## src/rtl/cpu_types_pkg.sv

```systemverilog
// Shared CPU pipeline types: scoreboard entry layout, forward-select encoding
// and the pipeline-depth constants the hazard unit is sized from.
package cpu_types_pkg;

  localparam int unsigned NREGS = 32;
  localparam int unsigned REGW  = $clog2(NREGS);
  localparam int unsigned DEPTH = 3;
  localparam int unsigned FWDW  = $clog2(DEPTH + 1);

  typedef logic [REGW-1:0] reg_idx_t;
  typedef logic [FWDW-1:0] fwd_sel_t;

  typedef struct packed {
    logic     valid;
    reg_idx_t dst;
    fwd_sel_t avail;
  } sb_entry_t;

  localparam fwd_sel_t FWD_RF     = FWDW'(0);
  localparam fwd_sel_t AVAIL_ALU  = FWDW'(0);
  localparam fwd_sel_t AVAIL_LOAD = FWDW'(1);

endpackage

```

## src/rtl/sb_match.sv

```systemverilog
// Priority match of one source operand against every scoreboard slot;
// the youngest (lowest-index) matching slot wins.
module sb_match
  import cpu_types_pkg::*;
(
  input  reg_idx_t                i_src,
  input  logic                    i_used,
  input  sb_entry_t [DEPTH-1:0]   i_slots,
  output logic                    o_hit,
  output fwd_sel_t                o_idx,
  output logic                    o_ready
);

  // Scan oldest to youngest so the youngest hit overwrites older ones.
  always_comb begin
    o_hit   = 1'b0;
    o_idx   = FWD_RF;
    o_ready = 1'b0;
    if (i_used && (i_src != '0)) begin
      for (int s = DEPTH - 1; s >= 0; s--) begin
        if (i_slots[s].valid && (i_slots[s].dst == i_src)) begin
          o_hit   = 1'b1;
          o_idx   = FWDW'(s);
          o_ready = (FWDW'(s) >= i_slots[s].avail);
        end
      end
    end
  end

endmodule

```

## src/rtl/hazard_scoreboard.sv

```systemverilog
// Decode-side hazard scoreboard: tracks in-flight writes over DEPTH stages and
// drives stall / forward selects. HAZARD_MULDIV_EN adds the multi-cycle unit guard.
module hazard_scoreboard
  import cpu_types_pkg::*;
#(
  parameter int unsigned NSRC = 2
`ifdef HAZARD_MULDIV_EN
  ,
  parameter int unsigned MULDIV_LAT = 8
`endif
) (
  input  logic                   CLK,
  input  logic                   RST,
  input  logic                   id_valid,
  input  logic [NSRC*REGW-1:0]   id_src,
  input  logic [NSRC-1:0]        id_src_used,
  input  logic                   id_wen,
  input  logic [REGW-1:0]        id_dst,
  input  logic [FWDW-1:0]        id_avail,
  input  logic                   freeze,
  input  logic                   flush,
`ifdef HAZARD_MULDIV_EN
  input  logic                   id_mdiv,
  input  logic                   mdiv_done_early,
  output logic                   mdiv_busy,
`endif
  output logic                   stall,
  output logic [NSRC*FWDW-1:0]   fwd_sel,
  output logic                   sb_busy
);

  sb_entry_t [DEPTH-1:0] r_slots;
  logic [NSRC-1:0]       w_hit;
  logic [NSRC-1:0]       w_ready;
  logic [NSRC-1:0]       w_haz;
  fwd_sel_t [NSRC-1:0]   w_idx;
  logic                  w_issue;
  logic                  w_struct_haz;
  sb_entry_t             w_new;

  for (genvar i = 0; i < NSRC; i++) begin : g_src
    sb_match u_match (
      .i_src   (id_src[i*REGW +: REGW]),
      .i_used  (id_src_used[i]),
      .i_slots (r_slots),
      .o_hit   (w_hit[i]),
      .o_idx   (w_idx[i]),
      .o_ready (w_ready[i])
    );
    assign w_haz[i] = w_hit[i] & ~w_ready[i];
    assign fwd_sel[i*FWDW +: FWDW] = (w_hit[i] && w_ready[i]) ? (w_idx[i] + FWDW'(1)) : FWD_RF;
  end

`ifdef HAZARD_MULDIV_EN
  localparam int unsigned MDIVW = $clog2(MULDIV_LAT + 1);
  logic [MDIVW-1:0] r_mdiv_cnt;

  assign mdiv_busy    = (r_mdiv_cnt != '0);
  assign w_struct_haz = id_mdiv & mdiv_busy;

  // Early completion clears even while frozen; otherwise count only when the pipe moves.
  always_ff @(posedge CLK or posedge RST) begin
    if (RST) begin
      r_mdiv_cnt <= '0;
    end else if (mdiv_done_early) begin
      r_mdiv_cnt <= '0;
    end else if (!freeze) begin
      if (w_issue && id_mdiv) begin
        r_mdiv_cnt <= MDIVW'(MULDIV_LAT);
      end else if (r_mdiv_cnt != '0) begin
        r_mdiv_cnt <= r_mdiv_cnt - MDIVW'(1);
      end
    end
  end
`else
  assign w_struct_haz = 1'b0;
`endif

  assign stall   = id_valid & ((|w_haz) | w_struct_haz);
  assign w_issue = id_valid & ~stall & ~flush;

  // Entry for the instruction leaving decode; writes to r0 never become valid.
  always_comb begin
    w_new.valid = id_wen & (id_dst != '0);
    w_new.dst   = id_dst;
    w_new.avail = id_avail;
`ifdef HAZARD_MULDIV_EN
    if (id_mdiv) begin
      w_new.avail = FWDW'(DEPTH - 1);
    end
`endif
  end

  always_comb begin
    sb_busy = 1'b0;
    for (int s = 0; s < DEPTH; s++) begin
      sb_busy = sb_busy | r_slots[s].valid;
    end
  end

  // Shift when the pipe moves; under freeze only a flush may kill slot 0.
  always_ff @(posedge CLK or posedge RST) begin
    if (RST) begin
      r_slots <= '0;
    end else if (!freeze) begin
      for (int s = DEPTH - 1; s > 0; s--) begin
        r_slots[s] <= r_slots[s-1];
      end
      r_slots[0] <= w_issue ? w_new : '0;
    end else if (flush) begin
      r_slots[0].valid <= 1'b0;
    end
  end

  a_avail_legal : assert property (@(posedge CLK) disable iff (RST)
    id_valid |-> (id_avail < FWDW'(DEPTH)))
    else $error("id_avail out of range: %0d", id_avail);

endmodule

```

## config.mk

```make
export PLATFORM = asap7
export DESIGN_NAME = hazard_scoreboard
export DESIGN_NICKNAME = d
export VERILOG_FILES = /design/src/rtl/cpu_types_pkg.sv /design/src/rtl/sb_match.sv /design/src/rtl/hazard_scoreboard.sv
export SDC_FILE = /design/constraint.sdc
export NUM_CORES = 1
export LEC_CHECK = 0
export BUFFER_PORTS_ARGS = -buffer_cell BUFx2_ASAP7_75t_R
export CORE_ASPECT_RATIO = 0.6
export CORE_MARGIN = 1
export CORE_UTILIZATION = 40
export CORNER = BC
export CTS_BUF_LIST = BUFx4_ASAP7_75t_R
export DETAILED_ROUTE_END_ITERATION = 8
export SYNTH_ARGS = -nofsm -noshare
export SYNTH_HDL_FRONTEND = slang
export SYNTH_SLANG_ARGS = --single-unit
```

## constraint.sdc

```tcl
# times in ps, capacitances in fF
create_clock -name CLK -period 394 [get_ports CLK]
set_clock_uncertainty 20 [all_clocks]
set_input_delay 78.8 -clock CLK [delete_from_list [all_inputs] [get_ports CLK]]
set_output_delay 78.8 -clock CLK [all_outputs]
set_load 5 [all_outputs]
```

==> flow_results.xml, run 1 <==
<?xml version="1.0" encoding="UTF-8"?>
<metrics>
  <group name="outcome">
    <metric name="run_status" unit="">complete, no violations</metric>
  </group>
  <group name="final_layout">
    <metric name="top_regs" unit="">r_slots: 24 flops</metric>
    <metric name="design_area" unit="µm²">29.8</metric>
    <metric name="largest_register_ff_count" unit="">24</metric>
    <metric name="syn_to_final_growth" unit="%">17.9</metric>
    <metric name="nets" unit="">263</metric>
    <metric name="utilization" unit="">0.492</metric>
    <metric name="layout-drive-gt1-share" unit="">0.359</metric>
    <metric name="largest_register" unit="">r_slots</metric>
    <metric name="antenna-diode-count" unit="">0</metric>
  </group>
  <group name="pwr">
    <metric name="power-per-cell-area" unit="nW/µm²">7110</metric>
    <metric name="power.clock.fraction" unit="">0.233</metric>
    <metric name="total_switching_power" unit="mW">0.0747</metric>
    <metric name="p_leak" unit="nW">15.7</metric>
    <metric name="power.sequential.fraction" unit="">0.430</metric>
    <metric name="vdd_ir_drop_max" unit="mV">2.35</metric>
    <metric name="comb_power_share" unit="">0.337</metric>
    <metric name="p_int" unit="mW">0.137</metric>
    <metric name="sw_frac_of_total" unit="">0.352</metric>
  </group>
  <group name="synthesis">
    <metric name="yosysWarningCount" unit="">1</metric>
    <metric name="synth_comb_area_leader" unit="">simple AND/OR/NAND/NOR gates</metric>
    <metric name="ys.flop_type" unit="">DFFASRHQNx1_ASAP7_75t_R</metric>
    <metric name="leading_cell_types_by_total_area_after_synthesis" unit="">DFFASRHQNx1_ASAP7_75t_R (36%), NAND2x1_ASAP7_75t_R (8.7%), XOR2x2_ASAP7_75t_R (7.6%), OA21x2_ASAP7_75t_R (7.3%), AND3x1_ASAP7_75t_R (4.8%)</metric>
    <metric name="ys_top_cells_by_count" unit="">INVx1_ASAP7_75t_R (25), NAND2x1_ASAP7_75t_R (25), DFFASRHQNx1_ASAP7_75t_R (24), OA21x2_ASAP7_75t_R (18), AND3x1_ASAP7_75t_R (14)</metric>
    <metric name="synthAdderAreaFrac" unit="">0</metric>
    <metric name="synth_area_per_cell" unit="µm²">0.137</metric>
    <metric name="synth.top_cell.area_share" unit="">0.360</metric>
    <metric name="compound_gate_portion_of_the_synthesized_area" unit="">0.203</metric>
    <metric name="yosysUniqueCellTypes" unit="">33</metric>
    <metric name="mappedNetlistArea" unit="µm²">25.3</metric>
    <metric name="synthArstFlopShare" unit="">1.00</metric>
    <metric name="synthSimpleGateAreaFrac" unit="">0.242</metric>
    <metric name="synthesized_area_fraction_occupied_by_xor_and_xnor_cells" unit="">0.130</metric>
    <metric name="number_of_standard_cells_after_synthesis" unit="">184</metric>
    <metric name="postSynthRegisterBits" unit="">24</metric>
    <metric name="synth.largest_area_cell" unit="">DFFASRHQNx1_ASAP7_75t_R</metric>
    <metric name="part_of_the_yosys_area_used_for_sequential_elements" unit="">0.360</metric>
  </group>
  <group name="clocking">
    <metric name="ctsResizeCount" unit="">0</metric>
    <metric name="number_of_sinks_handled_by_clock_tree_synthesis" unit="">24</metric>
    <metric name="cts_tree" unit="">done</metric>
    <metric name="clk_pin_slew" unit="ps">20</metric>
    <metric name="worstSkewPairLatency" unit="ps">41</metric>
    <metric name="cts_hold_repair.buffers" unit="">0</metric>
    <metric name="postCtsSetupRepairBufs" unit="">0</metric>
    <metric name="numCtsBuffers" unit="">3</metric>
    <metric name="clock_path_buffers" unit="">2</metric>
    <metric name="cts.htree.levels" unit="">1</metric>
    <metric name="clockRootBuffer" unit="">BUFx4_ASAP7_75t_R</metric>
  </group>
  <group name="sta">
    <metric name="layout_min_cycle_time" unit="ps">358</metric>
    <metric name="hold_viol_final" unit="">0</metric>
    <metric name="timing.final.crit_share" unit="">0.909</metric>
    <metric name="fin_ws" unit="ps">35.7</metric>
    <metric name="fmaxAchievable" unit="MHz">2790</metric>
    <metric name="timing_worst_slew_pin_value" unit="ps">156</metric>
    <metric name="setup_total_negative_slack" unit="ps">0</metric>
    <metric name="timing.max_slew.rel_slack" unit="">0.513</metric>
    <metric name="rsz0062_at_grt" unit="">false</metric>
    <metric name="report.final.slew_viol_count" unit="">0</metric>
    <metric name="setup_viol" unit="">0</metric>
    <metric name="post_route_worst_hold_slack" unit="ps">26.7</metric>
  </group>
  <group name="floorplan">
    <metric name="initial_core_util" unit="">0.417</metric>
    <metric name="io-pin-count" unit="">31</metric>
    <metric name="die_height" unit="µm">8.16</metric>
    <metric name="floorplan.rows" unit="">22</metric>
    <metric name="dieArea" unit="µm²">100</metric>
    <metric name="chipWidth" unit="µm">12.3</metric>
    <metric name="placeableCoreArea" unit="µm²">60.6</metric>
  </group>
  <group name="setup_path">
    <metric name="r2r_cells" unit="">7</metric>
    <metric name="end_kind" unit="">primary output</metric>
    <metric name="flop_to_flop_setup_slack" unit="ps">138</metric>
    <metric name="timing.rr.end" unit="">r_slots[0]</metric>
    <metric name="setup.worst_path.class" unit="">reg2out</metric>
    <metric name="crit_path_cell_trace" unit="">XNOR2x1 &gt; AO221x1 &gt; OR4x1 &gt; OR3x1 &gt; OA21x2 &gt; AOI21x1 &gt; BUFx2</metric>
    <metric name="delay_contributed_by_the_slowest_stage_of_the_critical_path" unit="ps">57</metric>
    <metric name="critical_path.reg2reg.startpoint" unit="">r_slots[19]</metric>
    <metric name="setup.worst_path.start_class" unit="">register</metric>
    <metric name="worstPathMaxFanout" unit="">8</metric>
    <metric name="worst-endpoint-required" unit="ps">295</metric>
    <metric name="slowest_library_cell_on_the_worst_path" unit="">DFFASRHQNx1_ASAP7_75t_R</metric>
    <metric name="critPathLaunch" unit="">r_slots[6]</metric>
    <metric name="critPathCapture" unit="">stall</metric>
    <metric name="crit_arrival" unit="ps">259</metric>
  </group>
  <group name="route">
    <metric name="num_vias" unit="">1867</metric>
    <metric name="drt-initial-drc-count" unit="">42</metric>
    <metric name="remaining_antenna_violation_count_after_routing" unit="">0</metric>
    <metric name="detail_route.drc_violations" unit="">0</metric>
    <metric name="detail_route.vias_per_cell" unit="">6.64</metric>
    <metric name="wl_per_cell" unit="µm">1.87</metric>
    <metric name="firstDrtPassIters" unit="">2</metric>
    <metric name="total_routed_length" unit="µm">525</metric>
  </group>
  <group name="placed_design">
    <metric name="numPortBuffers" unit="">30</metric>
    <metric name="total_cell_area_at_the_placement_stage" unit="µm²">29.4</metric>
    <metric name="dp.final_hpwl" unit="µm">416</metric>
    <metric name="gpl.final_weighted_congestion" unit="">0.537</metric>
    <metric name="detailedPlace.worstSlack" unit="ps">42.6</metric>
  </group>
  <group name="min_path">
    <metric name="hp-class" unit="">reg2reg</metric>
  </group>
  <group name="global_routing">
    <metric name="use_m3" unit="">0.0990</metric>
    <metric name="grtUsagem4" unit="">0.0268</metric>
    <metric name="wire_length_of_the_first_global_routing_pass" unit="µm">833</metric>
    <metric name="grt_max_degree" unit="">41</metric>
    <metric name="grt_pass1_vias" unit="">1619</metric>
    <metric name="groute.layer.m2.usage" unit="">0.188</metric>
    <metric name="globalRoute.totalOverflow" unit="">0</metric>
    <metric name="global_route.usage.total" unit="">0.0661</metric>
    <metric name="global_route.peak_usage_layer" unit="">M2</metric>
  </group>
  <group name="run">
    <metric name="max-cap-violations" unit="">0</metric>
  </group>
</metrics>
## final cells by class
cell class	instances	area, µm²
tie	24	1.05
clock inverter	1	0.0729
timing repair buffer	32	2.36
inverter	25	1.09
tap	44	1.28
fill	355	30.8
multi-input combinational	128	14.5
clock buffer	3	0.306
sequential	24	9.10
## cell usage in the layout (no fill, tap or decap), types with 4 or more instances in the layout
cell / netlist / layout
BUFx2_ASAP7_75t_R: 5 / 30
INVx1_ASAP7_75t_R: 25 / 25
NAND2x1_ASAP7_75t_R: 25 / 25
DFFASRHQNx1_ASAP7_75t_R: 24 / 24
TIEHIx1_ASAP7_75t_R: 1 / 24
OA21x2_ASAP7_75t_R: 18 / 18
AND3x1_ASAP7_75t_R: 14 / 14
XOR2x2_ASAP7_75t_R: 12 / 12
AND2x2_ASAP7_75t_R: 7 / 7
AO32x1_ASAP7_75t_R: 7 / 7
XNOR2x1_ASAP7_75t_R: 5 / 5
OA211x2_ASAP7_75t_R: 4 / 4
AND4x1_ASAP7_75t_R: 4 / 4
## how the worst min path moves through the flow
stage                startpoint  cells past startpoint           to
floorplan           r_slots[17]                      2  r_slots[17]
global placement    r_slots[16]                      2  r_slots[16]
detailed placement  r_slots[17]                      2  r_slots[17]
CTS                  r_slots[8]                      2   r_slots[8]
global route        r_slots[17]                      2  r_slots[17]
finish               r_slots[8]                      2   r_slots[8]
## critical path, delay by kind of cell, from the launching register on
kind | cells | cell delay (ps)
compound gates | 3 | 52
simple gates | 2 | 66
xor+xnor | 1 | 21
buf+inv | 1 | 20
flops | 1 | 57
## cells by family (layout without fill, tap and decap cells)
logic type	Yosys count	after routing
AND/OR/NAND/NOR	65	65
AO/OA/AOI/OAI	43	43
buffers and inverters	31	61
flip-flops	24	24
XOR/XNOR	20	20
other	1	24
## power by group through the flow
stage / registers (mW) / logic (mW) / clock network [mW]
detailed placement: 0.0931 / 0.0714 / 0
global placement: 0.0930 / 0.0713 / 0
CTS: 0.0910 / 0.0716 / 0.0506
finish: 0.0911 / 0.0715 / 0.0495
global route: 0.0917 / 0.0747 / 0.0528
floorplan: 0.0907 / 0.0578 / 0
## per-stage QoR
| stage | power, mW | std cells |
|---|---|---|
| global route | 0.219 | 281 |
| finish | 0.212 | 281 |
| CTS | 0.213 | 281 |
| floorplan | 0.148 | 207 |
| global placement | 0.164 | 277 |
| detailed placement | 0.165 | 277 |
## metal layers
layer	wire, µm	share of wire	up-vias
M2	259	0.49	1052
M1	-	-	709
M7	0	0	-
M3	201	0.38	96
M4	54	0.10	10
M5	10	0.019	0
M6	0	0	0
(Power assumes the default switching activity.)
==> run 2, diff against run 1 <==
--- a/config.mk
+++ b/config.mk
@@ -7,3 +7,5 @@
 export LEC_CHECK = 0
-export BUFFER_PORTS_ARGS = -buffer_cell BUFx2_ASAP7_75t_R
+export BUFFER_PORTS_ARGS = -buffer_cell BUFx4_ASAP7_75t_R
+export CELL_PAD_IN_SITES_DETAIL_PLACEMENT = 1
+export CELL_PAD_IN_SITES_GLOBAL_PLACEMENT = 2
 export CORE_ASPECT_RATIO = 0.6
@@ -14,2 +16,3 @@
 export DETAILED_ROUTE_END_ITERATION = 8
+export PLACE_DENSITY_LB_ADDON = 0.1
 export SYNTH_ARGS = -nofsm -noshare
==> constraint.sdc (replaced) <==
# times in ps, capacitances in fF
create_clock -name CLK -period 394 [get_ports CLK]
set_clock_uncertainty 20 [all_clocks]
set_input_delay 59.1 -clock CLK [delete_from_list [all_inputs] [get_ports CLK]]
set_output_delay 59.1 -clock CLK [all_outputs]
set_load 5 [all_outputs]
==> flow_results.xml, run 2 (synthesis gave the netlist of run 1 again) <==
<?xml version="1.0" encoding="UTF-8"?>
<metrics>
  <group name="final_layout">
    <metric name="layout.filler_cells" unit="">411</metric>
    <metric name="largest_register" unit="">r_slots</metric>
    <metric name="layout-drive-gt1-share" unit="">0.353</metric>
    <metric name="syn_to_final_growth" unit="%">20.6</metric>
    <metric name="largest_register_ff_count" unit="">24</metric>
    <metric name="antenna-diode-count" unit="">0</metric>
    <metric name="top_regs" unit="">r_slots: 24 flops</metric>
    <metric name="layout.cells.most_common_list" unit="">BUFx4_ASAP7_75t_R (33), INVx1_ASAP7_75t_R (25), NAND2x1_ASAP7_75t_R (25), DFFASRHQNx1_ASAP7_75t_R (24), TIEHIx1_ASAP7_75t_R (24)</metric>
    <metric name="final_common_cell" unit="">BUFx4_ASAP7_75t_R</metric>
    <metric name="nets" unit="">261</metric>
    <metric name="design_area" unit="µm²">30.5</metric>
  </group>
  <group name="min_path">
    <metric name="hold_depth" unit="">2</metric>
    <metric name="timing.hold.worst.start" unit="">r_slots[16]</metric>
    <metric name="end_of_the_worst_hold_path" unit="">r_slots[16]</metric>
    <metric name="hp-class" unit="">reg2reg</metric>
  </group>
  <group name="global_routing">
    <metric name="grt_pass1_vias" unit="">1734</metric>
    <metric name="grt_max_degree" unit="">42</metric>
    <metric name="global_route.usage.total" unit="">0.0728</metric>
    <metric name="wire_length_of_the_first_global_routing_pass" unit="µm">922</metric>
    <metric name="globalRoute.totalOverflow" unit="">0</metric>
  </group>
  <group name="setup_path">
    <metric name="worstPathMaxFanout" unit="">9</metric>
    <metric name="timing.rr.end" unit="">r_slots[5]</metric>
    <metric name="crit_arrival" unit="ps">276</metric>
    <metric name="setup.worst_path.class" unit="">reg2out</metric>
    <metric name="delay_contributed_by_the_slowest_stage_of_the_critical_path" unit="ps">59</metric>
    <metric name="slowest_library_cell_on_the_worst_path" unit="">DFFASRHQNx1_ASAP7_75t_R</metric>
    <metric name="end_kind" unit="">primary output</metric>
    <metric name="worst-path-stages" unit="">7</metric>
    <metric name="crit_path_cell_trace" unit="">XOR2x2 &gt; AND4x1 &gt; AND3x1 &gt; AO211x2 &gt; AO221x1 &gt; AOI21x1 &gt; BUFx4</metric>
    <metric name="flop_to_flop_setup_slack" unit="ps">138</metric>
    <metric name="setup.worst_path.start_class" unit="">register</metric>
    <metric name="worst-endpoint-required" unit="ps">315</metric>
    <metric name="crit_buf_inv" unit="">1</metric>
    <metric name="critical_path.reg2reg.startpoint" unit="">r_slots[13]</metric>
    <metric name="r2r_cells" unit="">6</metric>
    <metric name="worst_path_dominant_cell_family" unit="">compound AO/OA/AOI/OAI gates</metric>
  </group>
  <group name="sta">
    <metric name="report.final.slew_viol_count" unit="">0</metric>
    <metric name="timing_worst_slew_pin_value" unit="ps">156</metric>
    <metric name="layout_min_cycle_time" unit="ps">355</metric>
    <metric name="fmaxAchievable" unit="MHz">2810</metric>
    <metric name="timing.final.crit_share" unit="">0.902</metric>
    <metric name="setup_viol" unit="">0</metric>
    <metric name="timing.max_slew.rel_slack" unit="">0.513</metric>
    <metric name="hold_viol_final" unit="">0</metric>
    <metric name="setup_total_negative_slack" unit="ps">0</metric>
    <metric name="rsz0062_at_grt" unit="">false</metric>
    <metric name="post_route_worst_hold_slack" unit="ps">26.8</metric>
  </group>
  <group name="route">
    <metric name="firstDrtPassIters" unit="">4</metric>
    <metric name="wl_per_cell" unit="µm">2.07</metric>
    <metric name="detail_route.drc_violations" unit="">0</metric>
    <metric name="total_routed_length" unit="µm">578</metric>
    <metric name="drt-initial-drc-count" unit="">79</metric>
    <metric name="num_vias" unit="">1841</metric>
    <metric name="remaining_antenna_violation_count_after_routing" unit="">0</metric>
    <metric name="detail_route.vias_per_cell" unit="">6.60</metric>
  </group>
  <group name="clocking">
    <metric name="number_of_sinks_handled_by_clock_tree_synthesis" unit="">24</metric>
    <metric name="postCtsSetupRepairBufs" unit="">0</metric>
    <metric name="ctsResizeCount" unit="">0</metric>
    <metric name="cts_hold_repair.buffers" unit="">0</metric>
    <metric name="clock_path_buffers" unit="">2</metric>
    <metric name="cts_tree" unit="">done</metric>
    <metric name="worstSkewPairLatency" unit="ps">41</metric>
    <metric name="clockRootBuffer" unit="">BUFx4_ASAP7_75t_R</metric>
    <metric name="numCtsBuffers" unit="">3</metric>
    <metric name="clk_pin_slew" unit="ps">21</metric>
    <metric name="cts.htree.levels" unit="">1</metric>
  </group>
  <group name="pwr">
    <metric name="p_leak" unit="nW">16.5</metric>
    <metric name="power-per-cell-area" unit="nW/µm²">7130</metric>
    <metric name="vdd_ir_drop_max" unit="mV">2.69</metric>
  </group>
  <group name="floorplan">
    <metric name="floorplan.rows" unit="">22</metric>
    <metric name="io-pin-count" unit="">31</metric>
    <metric name="placeableCoreArea" unit="µm²">60.6</metric>
    <metric name="initial_core_util" unit="">0.417</metric>
    <metric name="dieArea" unit="µm²">100</metric>
    <metric name="chipWidth" unit="µm">12.3</metric>
    <metric name="die_height" unit="µm">8.16</metric>
  </group>
  <group name="run">
    <metric name="max-cap-violations" unit="">0</metric>
  </group>
  <group name="placed_design">
    <metric name="gpl.final_weighted_congestion" unit="">0.589</metric>
    <metric name="numPortBuffers" unit="">30</metric>
    <metric name="dp.final_hpwl" unit="µm">458</metric>
    <metric name="total_cell_area_at_the_placement_stage" unit="µm²">30.1</metric>
  </group>
  <group name="outcome">
    <metric name="run_status" unit="">complete, no violations</metric>
  </group>
</metrics>
## run 2: routing by layer
metal / global-route usage / routed length, µm
M7: 0 / 0
M2: 0.194 / 274
M6: 0 / 0
M4: 0.0224 / 43
M3: 0.128 / 248
M5: 0.0115 / 12
## run 2: final cells by class
class	instances	area [µm²]	area share
clock buffer	3	0.306	0.0100
clock inverter	1	0.0729	0.00239
inverter	25	1.09	0.0359
multi-input combinational	128	14.5	0.477
sequential	24	9.10	0.298
tap	44	1.28	0.0421
tie	24	1.05	0.0344
timing repair buffer	30	3.06	0.100
## run 2: how the worst max path moves through the flow
stage                            from  endpoint
after floorplan             id_src[8]     stall
after global placement      id_src[9]     stall
after detailed placement    id_src[9]     stall
after CTS                 r_slots[13]     stall
after global routing      r_slots[13]     stall
final                     r_slots[13]     stall
## run 2: worst register-to-register path: stages (launching register included)
cell                     delay [ps]
DFFASRHQNx1_ASAP7_75t_R          59
XOR2x2_ASAP7_75t_R               31
AND4x1_ASAP7_75t_R               27
AND3x1_ASAP7_75t_R               20
AO211x2_ASAP7_75t_R              20
AO221x1_ASAP7_75t_R              38
AO32x1_ASAP7_75t_R               29
## run 2: power by group
group,internal [mW],switching (mW),total [mW]
clock network,0.0199,0.0311,0.0509
logic,0.0422,0.0330,0.0752
registers,0.0786,0.0128,0.0913
total,0.141,0.0768,0.217
## run 2: stage by stage
step	setup WS [ps]	utilization	total power, mW	cells
after CTS	39.6	0.503	0.218	279
after global routing	31.6	0.503	0.224	279
after floorplan	116	-	0.148	207
final	38.7	0.503	0.217	279
after global placement	68.8	0.497	0.167	275
after detailed placement	66.5	0.497	0.168	275
